--- src/rtl/tiny_alu_seq_pkg.sv ---
// Shared types and widths for the tiny ALU command sequencer.
package tiny_alu_seq_pkg;

  localparam int DATA_W = 8;
  localparam int RES_W  = 2 * DATA_W;

  // Opcodes 5..7 are left unnamed on purpose: they are the illegal range.
  typedef enum logic [2:0] {
    NO_OP = 3'd0,
    ADD   = 3'd1,
    AND   = 3'd2,
    XOR   = 3'd3,
    MUL   = 3'd4
  } op_e;

  typedef enum logic [1:0] {
    IDLE  = 2'd0,
    ISSUE = 2'd1,
    RESP  = 2'd2
  } state_e;

  function automatic logic is_alu_op(input logic [2:0] op);
    return (op >= 3'(ADD)) && (op <= 3'(MUL));
  endfunction

endpackage

--- src/rtl/tiny_alu_cmd_sequencer_reset_sync.sv ---
// Two-flop reset synchroniser: asserts asynchronously, deasserts on the second clock edge.
module tiny_alu_cmd_sequencer_reset_sync (
  input  logic clk_i,
  input  logic rst_n_i,
  output logic rst_n_o
);

  logic meta_q;
  logic sync_q;

  always_ff @(posedge clk_i or negedge rst_n_i) begin
    if (!rst_n_i) begin
      meta_q <= 1'b0;
      sync_q <= 1'b0;
    end else begin
      meta_q <= 1'b1;
      sync_q <= meta_q;
    end
  end

  assign rst_n_o = sync_q;

endmodule

--- src/rtl/tiny_alu_cmd_sequencer.sv ---
// Command sequencer in front of the tiny ALU: valid/ready command in, start/done to the ALU,
// valid/ready response out, with a done-timeout and saturating status counters.
//
//   state | meaning
//   IDLE  | ready for a command (once the ALU-side reset has been released)
//   ISSUE | alu_start_o high with op/A/B held, waiting for done or timeout
//   RESP  | response held on the rsp port until rsp_ready_i
module tiny_alu_cmd_sequencer #(
  parameter int DATA_W       = tiny_alu_seq_pkg::DATA_W,
  parameter int RES_W        = tiny_alu_seq_pkg::RES_W,
  parameter int TIMEOUT_CLKS = 16,
  parameter int CNT_W        = 16
) (
  input  logic              clk_i,
  input  logic              reset_n_i,
  input  logic              cmd_valid_i,
  output logic              cmd_ready_o,
  input  logic [2:0]        cmd_op_i,
  input  logic [DATA_W-1:0] cmd_a_i,
  input  logic [DATA_W-1:0] cmd_b_i,
  output logic              alu_start_o,
  output logic [2:0]        alu_op_o,
  output logic [DATA_W-1:0] alu_a_o,
  output logic [DATA_W-1:0] alu_b_o,
  input  logic              alu_done_i,
  input  logic [RES_W-1:0]  alu_result_i,
  output logic              rsp_valid_o,
  input  logic              rsp_ready_i,
  output logic [RES_W-1:0]  rsp_result_o,
  output logic              rsp_err_o,
  output logic              alu_rst_n_o,
  output logic [CNT_W-1:0]  cmd_count_o,
  output logic [CNT_W-1:0]  err_count_o
);

  import tiny_alu_seq_pkg::*;

  localparam int TMO_W = (TIMEOUT_CLKS > 2) ? $clog2(TIMEOUT_CLKS) : 1;
  localparam logic [TMO_W-1:0] TMO_INIT = TMO_W'(TIMEOUT_CLKS - 1);

  state_e             state_q, state_d;
  logic [2:0]         op_q, op_d;
  logic [DATA_W-1:0]  a_q, a_d;
  logic [DATA_W-1:0]  b_q, b_d;
  logic [RES_W-1:0]   result_q, result_d;
  logic               err_q, err_d;
  logic [TMO_W-1:0]   tmo_q, tmo_d;
  logic [CNT_W-1:0]   cmd_cnt_q, cmd_cnt_d;
  logic [CNT_W-1:0]   err_cnt_q, err_cnt_d;
  logic               accept;

  tiny_alu_cmd_sequencer_reset_sync u_reset_sync (
    .clk_i   (clk_i),
    .rst_n_i (reset_n_i),
    .rst_n_o (alu_rst_n_o)
  );

  assign cmd_ready_o = (state_q == IDLE) && alu_rst_n_o;
  assign accept      = cmd_valid_i && cmd_ready_o;

  always_ff @(posedge clk_i or negedge reset_n_i) begin
    if (!reset_n_i) begin
      state_q   <= IDLE;
      op_q      <= '0;
      a_q       <= '0;
      b_q       <= '0;
      result_q  <= '0;
      err_q     <= 1'b0;
      tmo_q     <= '0;
      cmd_cnt_q <= '0;
      err_cnt_q <= '0;
    end else begin
      state_q   <= state_d;
      op_q      <= op_d;
      a_q       <= a_d;
      b_q       <= b_d;
      result_q  <= result_d;
      err_q     <= err_d;
      tmo_q     <= tmo_d;
      cmd_cnt_q <= cmd_cnt_d;
      err_cnt_q <= err_cnt_d;
    end
  end

  always_comb begin
    state_d   = state_q;
    op_d      = op_q;
    a_d       = a_q;
    b_d       = b_q;
    result_d  = result_q;
    err_d     = err_q;
    tmo_d     = tmo_q;
    cmd_cnt_d = cmd_cnt_q;
    err_cnt_d = err_cnt_q;

    case (state_q)
      IDLE: begin
        if (accept) begin
          if (cmd_cnt_q != '1) cmd_cnt_d = cmd_cnt_q + CNT_W'(1);
          if (is_alu_op(cmd_op_i)) begin
            op_d    = cmd_op_i;
            a_d     = cmd_a_i;
            b_d     = cmd_b_i;
            tmo_d   = TMO_INIT;
            state_d = ISSUE;
          end else begin
            // NO_OP and the illegal range both answer directly without touching the ALU.
            result_d = '0;
            err_d    = (cmd_op_i != NO_OP);
            if ((cmd_op_i != NO_OP) && (err_cnt_q != '1)) err_cnt_d = err_cnt_q + CNT_W'(1);
            state_d  = RESP;
          end
        end
      end
      ISSUE: begin
        // Done is checked before the terminal count so a done in the last cycle wins.
        if (alu_done_i) begin
          result_d = alu_result_i;
          err_d    = 1'b0;
          state_d  = RESP;
        end else if (tmo_q == '0) begin
          result_d = '0;
          err_d    = 1'b1;
          if (err_cnt_q != '1) err_cnt_d = err_cnt_q + CNT_W'(1);
          state_d  = RESP;
        end else begin
          tmo_d = tmo_q - TMO_W'(1);
        end
      end
      RESP: begin
        if (rsp_ready_i) state_d = IDLE;
      end
      default: state_d = IDLE;
    endcase
  end

  assign alu_start_o  = (state_q == ISSUE);
  assign alu_op_o     = op_q;
  assign alu_a_o      = a_q;
  assign alu_b_o      = b_q;
  assign rsp_valid_o  = (state_q == RESP);
  assign rsp_result_o = result_q;
  assign rsp_err_o    = err_q;
  assign cmd_count_o  = cmd_cnt_q;
  assign err_count_o  = err_cnt_q;

endmodule

--- config.mk ---
export PLATFORM = ihp-sg13g2
export DESIGN_NAME = tiny_alu_cmd_sequencer
export DESIGN_NICKNAME = d
export VERILOG_FILES = /design/src/rtl/tiny_alu_seq_pkg.sv /design/src/rtl/tiny_alu_cmd_sequencer_reset_sync.sv /design/src/rtl/tiny_alu_cmd_sequencer.sv
export SDC_FILE = /design/constraint.sdc
export NUM_CORES = 1
export LEC_CHECK = 0
export BUFFER_PORTS_ARGS = -buffer_cell sg13g2_buf_2
export CAP_MARGIN = 20
export CORE_MARGIN = 22
export CORE_UTILIZATION = 46
export CTS_CLUSTER_DIAMETER = 50
export DETAILED_ROUTE_END_ITERATION = 16
export PLACE_DENSITY = 0.82
export SYNTH_ARGS = -nofsm -noshare
export SYNTH_HDL_FRONTEND = slang
export SYNTH_SLANG_ARGS = --single-unit
--- constraint.sdc ---
create_clock -name clk_i -period 1.15 [get_ports clk_i]
set_clock_uncertainty 0.05 [all_clocks]
set_input_delay 0.23 -clock clk_i [delete_from_list [all_inputs] [get_ports clk_i]]
set_output_delay 0.23 -clock clk_i [all_outputs]
set_load 0.05 [all_outputs]
==> results of run 1 <==
[worst max-delay path, cell delays in order (launching register included)]
cell      delay [ns]
dfrbpq_1        0.18
nor4_2          0.16
nand3b_1        0.12
a221oi_1        0.17
buf_4           0.17
buf_8           0.08
nand4_1         0.11
mux2_1          0.16
[layer usage]
metal / wire length [um] / vias to the layer above / global-route usage
Metal5: 0 / - / 0
Metal4: 378 / 0 / 0
Metal3: 5510 / 64 / 0.105
Metal2: 7730 / 1338 / 0.197
Metal1: - / 1550 / -
[cell usage in the layout, fill, tap and decap left out, drive strengths merged]
cell    netlist  layout
buf           9     250
dfrbpq       76      76
inv          28      32
mux2         27      27
a22oi        18      18
nand2        18      18
nor2         16      16
nand3        13      13
xnor2        12      12
nand4        11      11
a21oi        11      11
and2          9       9
o21ai         8       8
nand2b        5       5
nor3          5       5
and4          4       4
and3          3       3
nor4          3       3
xor2          2       2
a221oi        2       2
a21o          2       2
or3           2       2
nor2b         2       2
or2           1       1
nand3b        1       1
tiehi         1       1
[timing repair]
action / in CTS / in global routing
endpoints found under the setup margin: 35 / 64
pin swaps: 11 / 35
setup buffers: 17 / 14
gates resized for setup: 21 / 36
[worst max path at each step]
| stage | startpoint | to | slack, ns | cells past startpoint |
|---|---|---|---|---|
| 3_3_place_gp | cmd_op_i[0] | err_count_o[2]$_DFFE_PN0P_ | -0.22 | 8 |
| 6_report | tmo_q[3]$_DFFE_PN0P_ | err_count_o[13]$_DFFE_PN0P_ | -0.17 | 7 |
| 4_1_cts | tmo_q[3]$_DFFE_PN0P_ | err_count_o[13]$_DFFE_PN0P_ | -0.18 | 7 |
| 2_1_floorplan | err_count_o[1]$_DFFE_PN0P_ | err_count_o[9]$_DFFE_PN0P_ | -0.14 | 5 |
| 3_5_place_dp | cmd_op_i[1] | err_count_o[2]$_DFFE_PN0P_ | -0.28 | 8 |
| 5_1_grt | tmo_q[3]$_DFFE_PN0P_ | err_count_o[14]$_DFFE_PN0P_ | -0.22 | 7 |
[report_power, final]
part	total [W]	switching, W	internal [W]
clock	0.00187	0.000713	0.00115
sequential	0.00503	0.000319	0.00471
combinational	0.00339	0.00212	0.00127
[state kept, by name, indices dropped and copies added, names as in the netlist, 2 cells and up]
| register | count |
|---|---|
| alu_b_o | 8 |
| state_q | 2 |
| cmd_count_o | 16 |
| alu_a_o | 8 |
| tmo_q | 4 |
| alu_op_o | 3 |
| rsp_result_o | 16 |
| err_count_o | 16 |
[area by class of cell]
type	count	area [um^2]
fill	586	4200
clock inverter	4	21.8
timing repair buffer	223	2190
clock buffer	27	464
tie	1	7.26
multi-input combinational	175	2080
inverter	28	171
sequential	76	3760
[per-stage QoR]
step | setup slack [ns] | cell area, um^2 | total power, W | util
after floorplan | -0.139 | 6040 | 0.00694 | -
after global placement | -0.216 | 7690 | 0.00799 | 0.596
after detailed placement | -0.280 | 7690 | 0.00808 | 0.596
after CTS | -0.176 | 8420 | 0.0101 | 0.652
after global routing | -0.218 | 8700 | 0.0107 | 0.675
final | -0.173 | 8700 | 0.0103 | 0.675
[kinds of logic after synthesis]
group | share of synthesized area
AOI/OAI and AO/OA | 0.0704
xor gates and xnor gates | 0.0339
buffers and inverters | 0.0424
DFF | 0.621
muxes | 0.0820
other | 0.00121
and+or+nand+nor | 0.149
[cells in the mapped netlist, types with 4 or more instances]
master and count:
nand3_1 13, dfrbpq_1 76, a22oi_1 18, nor2_1 16
inv_1 27, o21ai_1 8, mux2_1 26, nor3_1 5
xnor2_1 12, a21oi_1 11, buf_1 4, nand4_1 11
and2_1 9, nand2_1 18
==> results.md, run 1 <==
- Status: finished, violations left
- Failing checks: fanout limit, setup timing
- DRC Markers: 0
- Total number of vias: just under 3,000
- Worst Path Arrival: 1.48 ns
- Setup tns final: -3.05 ns
- Wirelength, routed: ~14,000 um
- TAP cells: 0
- Leakage: approximately 330 nW
- Antenna Cells: 0
- Wire length per cell: 25.5 um
- Worst R2R End: err_count_o[13]$_DFFE_PN0P_
- Fin. Hold Viols: 0
- Yosys top cell area share: 0.621
- Mapped Cells: 289
- Max-fanout violation count: 1
- # setup viols final: between 40 and 50
- Crit-path max FO: 6
- Clk buf depth: 2
- Fin crit period: ~1.3 ns
- Total gr overflow: 0
- Final GP Congestion: 0.544
- Max_cap viols: 0
- Dpl cells: 477
- Min Hold Slack: 0.0396 ns
- CORE AREA: roughly 0.013 mm^2
- First-pass DRT Iterations: 4
- R2R Path Start: tmo_q[3]$_DFFE_PN0P_
- Layout cell share with drive strength beyond 1: 0.401
- Unrepaired setup endpoints after global routing: true
- Mapped Nets: roughly 330
- Global-route wire length before repair: 20,000 um
- Mapped Avg Cell Area: slightly above 20 um^2
- Non-Filler Instances: between 500 and 600
- Area Overhead vs Synth: 45.2%
- Nets: approximately 560
- Vias in the first global route: roughly 3,000
- Clock sink total: 76
- Final WS setup: -0.173 ns
- Hold_sp: alu_result_i[2]
- Number of core rows: 30
- TritonCTS Buffers: 17
- Hold buffer count at cts: 0
- CP Launch Type: flip-flop
- Setup CP Type: flip-flop to flip-flop
- Primary FF master, synth: dfrbpq_1
- Tcrit/Tclk final: 1.15
- Cell taking the most area after synthesis: dfrbpq_1
- Max-slew violation count: 0
- Antenna viol nets, final: 0
- Die area: 0.0250 mm^2
- R2R depth: 7
- Starting Density: 0.465
- Maximum vdd drop: around 14 mV
- Clk Latency, worst-skew pair: around 0.33 ns
- CP endpoint kind: flip-flop
- Largest cells by area after synthesis: dfrbpq_1 (62%), mux2_1 (7.9%), a22oi_1 (3.3%), xnor2_1 (2.9%), inv_1 (2.5%)
- Worst-margin pin slew: between 0.2 and 0.3 ns
- Final HPWL DP: ~10,000 um
- Worst Hold Depth: 3
- Detailed Route Iter0 Violations: between 150 and 200
- Clk slew on worst S/H paths: ~0.03 ns
- Hold crit path type: input pin to flip-flop
- R2r setup slk: -0.17 ns
- Power Density: 1180 mW/mm^2
- Pin count of the biggest net entering global routing: 17
- Max-slew headroom: 0.897
- Die Width: approximately 160 um
- Highest clock rate: 756 MHz
- CTS root buf: buf_4
- Die height: roughly 160 um
- I/O pin count: about 110
- CTS tree: done
- Port Buffer Count: about 110
- Synth warn: 1
- Seq cells post-synth: between 70 and 80
- Area of the mapped netlist: roughly 0.0060 mm^2
- # H-tree levels: 4
- Avg Vias per Cell: around 5.5
- CP required: 1.31 ns
- GR Util All Layers: 0.0727
- Initial antenna violation count: 0
- Hold Path Sink: rsp_result_o[2]$_DFFE_PN0P_
- Post-synthesis sequential area ratio: 0.621
- Cell variety after synth: 36
Power figures use the tool's default switching activity.
==> inputs of run 2 (changes only) <==
--- a/config.mk
+++ b/config.mk
@@ -12,6 +12,7 @@
 export CTS_CLUSTER_DIAMETER = 50
 export DETAILED_ROUTE_END_ITERATION = 16
 export PLACE_DENSITY = 0.82
+export SKIP_CTS_REPAIR_TIMING = 1
 export SYNTH_ARGS = -nofsm -noshare
 export SYNTH_HDL_FRONTEND = slang
 export SYNTH_SLANG_ARGS = --single-unit
==> run 2 against run 1 <==
Effect of this change:
- worst hold slack about the same
- utilization unchanged
- the flow still finishes with violations (fanout limit, setup timing)
- sequential share of layout area about the same
- critical endpoint unchanged
- fmax increased by 0.32%
- non-clock buffer count unchanged
- critical path type unchanged
==> results.md, run 2 (synthesized netlist as in run 1, its figures left out) <==
- Status: finished, violations left
- Failing checks: fanout limit, setup timing
- CP required: 1.31 ns (about the same)
- Worst R2R End: err_count_o[13]$_DFFE_PN0P_
- Nets: 562 (unchanged)
- Hold_sp: alu_result_i[2]
- Clk pwr share: 0.182 (about the same)
- First-pass DRT Iterations: 5 (+1)
- Max_cap viols: 0 (unchanged)
- Most frequent cells in the layout: buf_2 (117), buf_1 (95), dfrbpq_1 (55)
- Final GP Congestion: 0.544 (unchanged)
- Die height: 158 um (unchanged)
- # setup viols final: 62 (+48%)
- Clock sink total: 76 (unchanged)
- Seq pwr share: 0.491 (+0.002)
- Fin crit period: 1.32 ns (-0.00427 ns)
- Setup tns final: -3.91 ns (-0.861 ns)
- R2R depth: 7 (unchanged)
- Worst Path Arrival: 1.48 ns (about the same)
- Net Sw Frac: 0.306 (about the same)
- Fillcell total: 586 (unchanged)
- Internal power: 0.00710 W (-0.50%)
- Die Width: 158 um (unchanged)
- Port Buffer Count: 111 (unchanged)
- Layout cell share with drive strength beyond 1: 0.395 (-0.00562)
- Unrepaired setup endpoints after global routing: true
- Placed Area: 0.00769 mm^2 (unchanged)
- Worst Hold Depth: 3 (unchanged)
- Metal3 wire len: 5440 um (-1.2%)
- Avg Vias per Cell: 5.51 (-0.37%)
- Final HPWL DP: 10,400 um (unchanged)
- TAP cells: 0 (unchanged)
- DRC Markers: 0 (unchanged)
- Wirelength, routed: 13,400 um (-1.4%)
- Metal4 wire length: 342 um (-9.5%)
- Final WS setup: -0.169 ns (+0.00427 ns)
- Sw Pwr: 0.00313 W (-0.55%)
- Highest metal used: Metal4
- Tcrit/Tclk final: 1.15 (-0.00371)
- Clk slew on worst S/H paths: 0.03 ns (about the same)
- Starting Density: 0.465 (unchanged)
- Hold Path Sink: rsp_result_o[2]$_DFFE_PN0P_
- Worst-margin pin slew: 0.260 ns (+0.00168 ns)
- Area Overhead vs Synth: 45.2% (unchanged)
- CP endpoint kind: flip-flop
- Leakage: 333 nW (about the same)
- Pin count of the biggest net entering global routing: 17 (unchanged)
- CP Launch Type: flip-flop
- Detailed Route Iter0 Violations: 138 (-16%)
- CORE AREA: 0.0129 mm^2 (unchanged)
- Comb pwr share: 0.327 (-0.003)
- # H-tree levels: 4 (unchanged)
- Max-slew violation count: 0 (unchanged)
- Maximum vdd drop: 11.1 mV (-21%)
- GR Util All Layers: 0.0711 (-0.00159)
- R2R Path Start: tmo_q[3]$_DFFE_PN0P_
- Wire length per cell: 25.2 um (-1.4%)
- R2r setup slk: -0.17 ns (about the same)
- Vias in the first global route: 2,960 (-1.7%)
- Most common cell after layout, fill and taps aside: buf_2
- Clk Latency, worst-skew pair: 0.33 ns (about the same)
- Cell area after layout: 0.00870 mm^2 (unchanged)
- CTS tree: done
- Initial antenna violation count: 0 (unchanged)
- Total gr overflow: 0 (unchanged)
- Clk buf depth: 2 (unchanged)
- Power Density: 1180 mW/mm^2 (-0.51%)
- Max-fanout violation count: 1 (unchanged)
- I/O pin count: 112 (unchanged)
- Setup CP Type: flip-flop to flip-flop
- CTS root buf: buf_4
- Max-slew headroom: 0.896 (about the same)
- Crit-path max FO: 6 (unchanged)
- WL Metal2: 7650 um (-1.1%)
- Total number of vias: 2,941 (-0.37%)
- Global-route wire length before repair: 19,500 um (-2.7%)
- Number of core rows: 30 (unchanged)
- Hold crit path type: input pin to flip-flop
- Antenna Cells: 0 (unchanged)
- Die area: 0.0250 mm^2 (unchanged)
- Antenna viol nets, final: 0 (unchanged)
- TritonCTS Buffers: 17 (unchanged)
- Fin. Hold Viols: 0 (unchanged)
- Highest clock rate: 758 MHz (+0.32%)
-- run 2: cell count changes in the layout (fill, tap and decap cells not counted), moves of 4 or more --
cell and change:
a21oi_1 -4, a21oi_2 +4, buf_1 +8, buf_2 -5, buf_4 -4
-- run 2: area by class of cell --
class	instances	area (um^2)	area share
Multi-Input combinational cell	175	2120	0.244
Clock buffer	27	464	0.0534
Tie cell	1	7.26	0.000834
Clock inverter	4	21.8	0.00250
Timing Repair Buffer	223	2170	0.249
Inverter	28	158	0.0181
Sequential cell	76	3760	0.432
-- run 2: power groups by stage --
stage | combinational [W] | sequential (W) | clock (W)
after CTS | 0.00304 | 0.00502 | 0.00190
after detailed placement | 0.00303 | 0.00505 | 0
after floorplan | 0.000686 | 0.00626 | 0
after global placement | 0.00298 | 0.00501 | 0
after global routing | 0.00353 | 0.00509 | 0.00200
final | 0.00335 | 0.00502 | 0.00187
-- run 2: per-layer routing --
metal / global-route usage / up-vias
Metal4: 0 / 0
Metal1: - / 1547
Metal3: 0.104 / 60
Metal2: 0.191 / 1334
Metal5: 0 / -
-- run 2: worst max-delay path by stage --
stage	cells after the start	endpoint	startpoint	slack (ns)
final	7	err_count_o[13]$_DFFE_PN0P_	tmo_q[3]$_DFFE_PN0P_	-0.17
after global routing	7	err_count_o[14]$_DFFE_PN0P_	tmo_q[3]$_DFFE_PN0P_	-0.23
after CTS	7	err_count_o[2]$_DFFE_PN0P_	tmo_q[1]$_DFFE_PN0P_	-0.24
after detailed placement	8	err_count_o[2]$_DFFE_PN0P_	cmd_op_i[1]	-0.28
after global placement	8	err_count_o[2]$_DFFE_PN0P_	cmd_op_i[0]	-0.22
after floorplan	5	err_count_o[9]$_DFFE_PN0P_	err_count_o[1]$_DFFE_PN0P_	-0.14
-- run 2: through the flow --
stage | std cells | setup slack (ns) | power [W] | utilization | hold slack (ns)
finish | 534 | -0.169 | 0.0102 | 0.675 | 0.0393
global route | 534 | -0.226 | 0.0106 | 0.675 | 0.0107
CTS | 508 | -0.241 | 0.00996 | 0.634 | 0.0231
detailed placement | 477 | -0.280 | 0.00808 | 0.596 | 0.139
global placement | 477 | -0.216 | 0.00799 | 0.596 | 0.135
floorplan | 289 | -0.139 | 0.00694 | - | 0.134
-- run 2: critical path, cell delays in order (launching register included) --
cell	delay, ns
dfrbpq_1	0.18
nor4_2	0.18
nand3b_1	0.11
a221oi_1	0.16
buf_4	0.17
buf_8	0.08
nand4_1	0.11
mux2_1	0.16
==> inputs of run 3 (changes only) <==
--- a/config.mk
+++ b/config.mk
@@ -7,8 +7,10 @@
 export LEC_CHECK = 0
 export BUFFER_PORTS_ARGS = -buffer_cell sg13g2_buf_2
 export CAP_MARGIN = 20
+export CELL_PAD_IN_SITES_DETAIL_PLACEMENT = 0
+export CELL_PAD_IN_SITES_GLOBAL_PLACEMENT = 1
 export CORE_MARGIN = 22
-export CORE_UTILIZATION = 46
+export CORE_UTILIZATION = 37
 export CTS_CLUSTER_DIAMETER = 50
 export DETAILED_ROUTE_END_ITERATION = 16
 export PLACE_DENSITY = 0.82
==> run 3 against run 2 <==
Effect of this change:
- the flow still finishes with violations (fanout limit, setup timing)
- die area is 17% higher
- critical path depth is the same
- worst hold slack worse by 0.0027 ns
- power shrank 1.0%
- fmax decreased by 1.9%
- design area fell by 2.3%
- combinational power down 3%
- register-to-register slack worse by 0.03 ns
- flip-flop and latch count unchanged
- wire length is 0.60% lower
- critical path type unchanged
- largest cell class unchanged
==> results.md, run 3 (synthesized netlist as in run 1, its figures left out) <==
- Leakage: 512 nW (+53%)
- Vias in the first global route: 2,885 (-2.5%)
- TritonCTS Buffers: 17 (unchanged)
- Non-Filler Instances: 521 (-2.4%)
- Dpl cells: 470 (-1.5%)
- Die Width: 171 um (+8.3%)
- CP Launch Type: flip-flop
- # setup viols final: 20 (-68%)
- Total gr overflow: 0 (unchanged)
- Area Overhead vs Synth: 41.9%
- Setup CP Type: flip-flop to flip-flop
- Min Hold Slack: 0.0366 ns (-0.00273 ns)
- CP required: 1.31 ns (about the same)
- Crit path max-delay cell type: a221oi_1
- Power Density: 1190 mW/mm^2 (+1.2%)
- Clk Latency, worst-skew pair: 0.33 ns (about the same)
- Fin crit period: 1.34 ns (+0.0254 ns)
- Max-fanout violation count: 1 (unchanged)
- Crit-path cells: nor4_2, nand3b_1, a221oi_1, buf_4, buf_1, nand3_1, mux2_1
- DRC Markers: 0 (unchanged)
- Maximum vdd drop: 14.4 mV (+30%)
- Highest clock rate: 744 MHz (-1.9%)
- Antenna viol nets, final: 0 (unchanged)
- Die area: 0.0293 mm^2 (+17%)
- CORE AREA: 0.0159 mm^2 (+23%)
- Wire length per cell: 25.6 um (+1.9%)
- Final HPWL DP: 10,300 um (-0.39%)
- Total number of vias: 2,809 (-4.5%)
- Detailed Route Iter0 Violations: 113 (-18%)
- Number of core rows: 33 (+10%)
- # H-tree levels: 4 (unchanged)
- Max-slew violation count: 0 (unchanged)
- Tcrit/Tclk final: 1.17 (+0.0221)
- I/O pin count: 112 (unchanged)
- Max_cap viols: 0 (unchanged)
- Max-slew headroom: 0.899 (+0.00257)
- CP max stage delay: 0.20 ns (+0.02 ns)
- Final WS setup: -0.194 ns (-0.0254 ns)
- Port Buffer Count: 111 (unchanged)
- Pin count of the biggest net entering global routing: 17 (unchanged)
- Global-route wire length before repair: 19,200 um (-1.6%)
- Unrepaired setup endpoints after global routing: true
- Buf+Inv Stages, Crit Path: 2 (unchanged)
- First-pass DRT Iterations: 4 (-1)
- Status: finished, violations left
- Setup tns final: -2.54 ns (+1.37 ns)
- Layout cell share with drive strength beyond 1: 0.395 (about the same)
- CTS tree: done
- Fin. Hold Viols: 0 (unchanged)
- Antenna Cells: 0 (unchanged)
- Most common cell after layout, fill and taps aside: buf_2
- Worst Path Arrival: 1.51 ns (+0.03 ns)
- Crit-path max FO: 7 (+1)
- Clock sink total: 76 (unchanged)
- Failing checks: fanout limit, setup timing
- TAP cells: 0 (unchanged)
- Worst-margin pin slew: 0.253 ns (-0.00645 ns)
- Nets: 550 (-2.1%)
- CP endpoint kind: flip-flop
- Clk slew on worst S/H paths: 0.03 ns (about the same)
- GR Util All Layers: 0.0600 (-0.0112)
- Final GP Congestion: 0.526 (-3.3%)
- Initial antenna violation count: 0 (unchanged)
- Wirelength, routed: 13,400 um (-0.60%)
- CTS root buf: buf_4
- Die height: 171 um (+8.3%)
- Avg Vias per Cell: 5.39 (-2.1%)
- Clk buf depth: 2 (unchanged)
- Fillcell total: 911 (+55%)
- Hold crit path type: input pin to flip-flop
- Starting Density: 0.378 (-0.0869)
- Crit path max-delay family: simple AND/OR/NAND/NOR gates
- Most frequent cells in the layout: buf_2 (122), buf_1 (78), dfrbpq_1 (54)
## run 3: power by group
part / internal, W / switching, W
clock: 0.00115 / 0.000721
combinational: 0.00118 / 0.00207
sequential: 0.00470 / 0.000303
total: 0.00703 / 0.00310
## run 3: layout make-up
class	instances	area (um^2)	area share
sequential	76	3760	0.442
inverter	28	160	0.0188
multi-input combinational	175	2080	0.245
clock inverter	4	21.8	0.00256
timing repair buffer	211	2010	0.237
clock buffer	26	457	0.0537
tie	1	7.26	0.000853
## run 3: path summary, 6_finish.rpt
path / slack (ns) / cells after the start / from / endpoint
min in group asynchronous: 0.18 / 2 / reset_n_i / alu_b_o[0]$_DFFE_PN0P_
max in group asynchronous: 0.62 / 3 / reset_n_i / err_count_o[9]$_DFFE_PN0P_
worst min-delay path: 0.04 / 3 / alu_result_i[13] / rsp_result_o[13]$_DFFE_PN0P_
worst min register to register: 0.14 / 0 / u_reset_sync.meta_q$_DFF_PN0_ / u_reset_sync.rst_n_o$_DFF_PN0_
worst max register to register: -0.19 / 7 / tmo_q[0]$_DFFE_PN0P_ / err_count_o[5]$_DFFE_PN0P_
worst max-delay path: -0.19 / 7 / tmo_q[0]$_DFFE_PN0P_ / err_count_o[5]$_DFFE_PN0P_
## run 3: layer usage
| layer | routed length [um] | up-vias | share of wire | global-route usage |
|---|---|---|---|---|
| Metal5 | 0 | - | 0 | 0 |
| Metal4 | 102 | 0 | 0.0076 | 0 |
| Metal3 | 5710 | 24 | 0.43 | 0.0964 |
| Metal2 | 7540 | 1269 | 0.56 | 0.150 |
| Metal1 | - | 1516 | - | - |
## run 3: per-stage QoR
| step | cell area, um^2 | util | power, W | setup slack, ns |
|---|---|---|---|---|
| finish | 8510 | 0.536 | 0.0101 | -0.194 |
| CTS | 8130 | 0.513 | 0.00996 | -0.228 |
| global route | 8510 | 0.536 | 0.0105 | -0.329 |
| global placement | 7650 | 0.482 | 0.00802 | -0.262 |
| floorplan | 6040 | - | 0.00694 | -0.139 |
| detailed placement | 7650 | 0.482 | 0.00807 | -0.309 |
## run 3: tightest hold or removal path, stage by stage
cell and delay [ns]:
buf_2 0.06, a22oi_1 0.07, inv_1 0.03
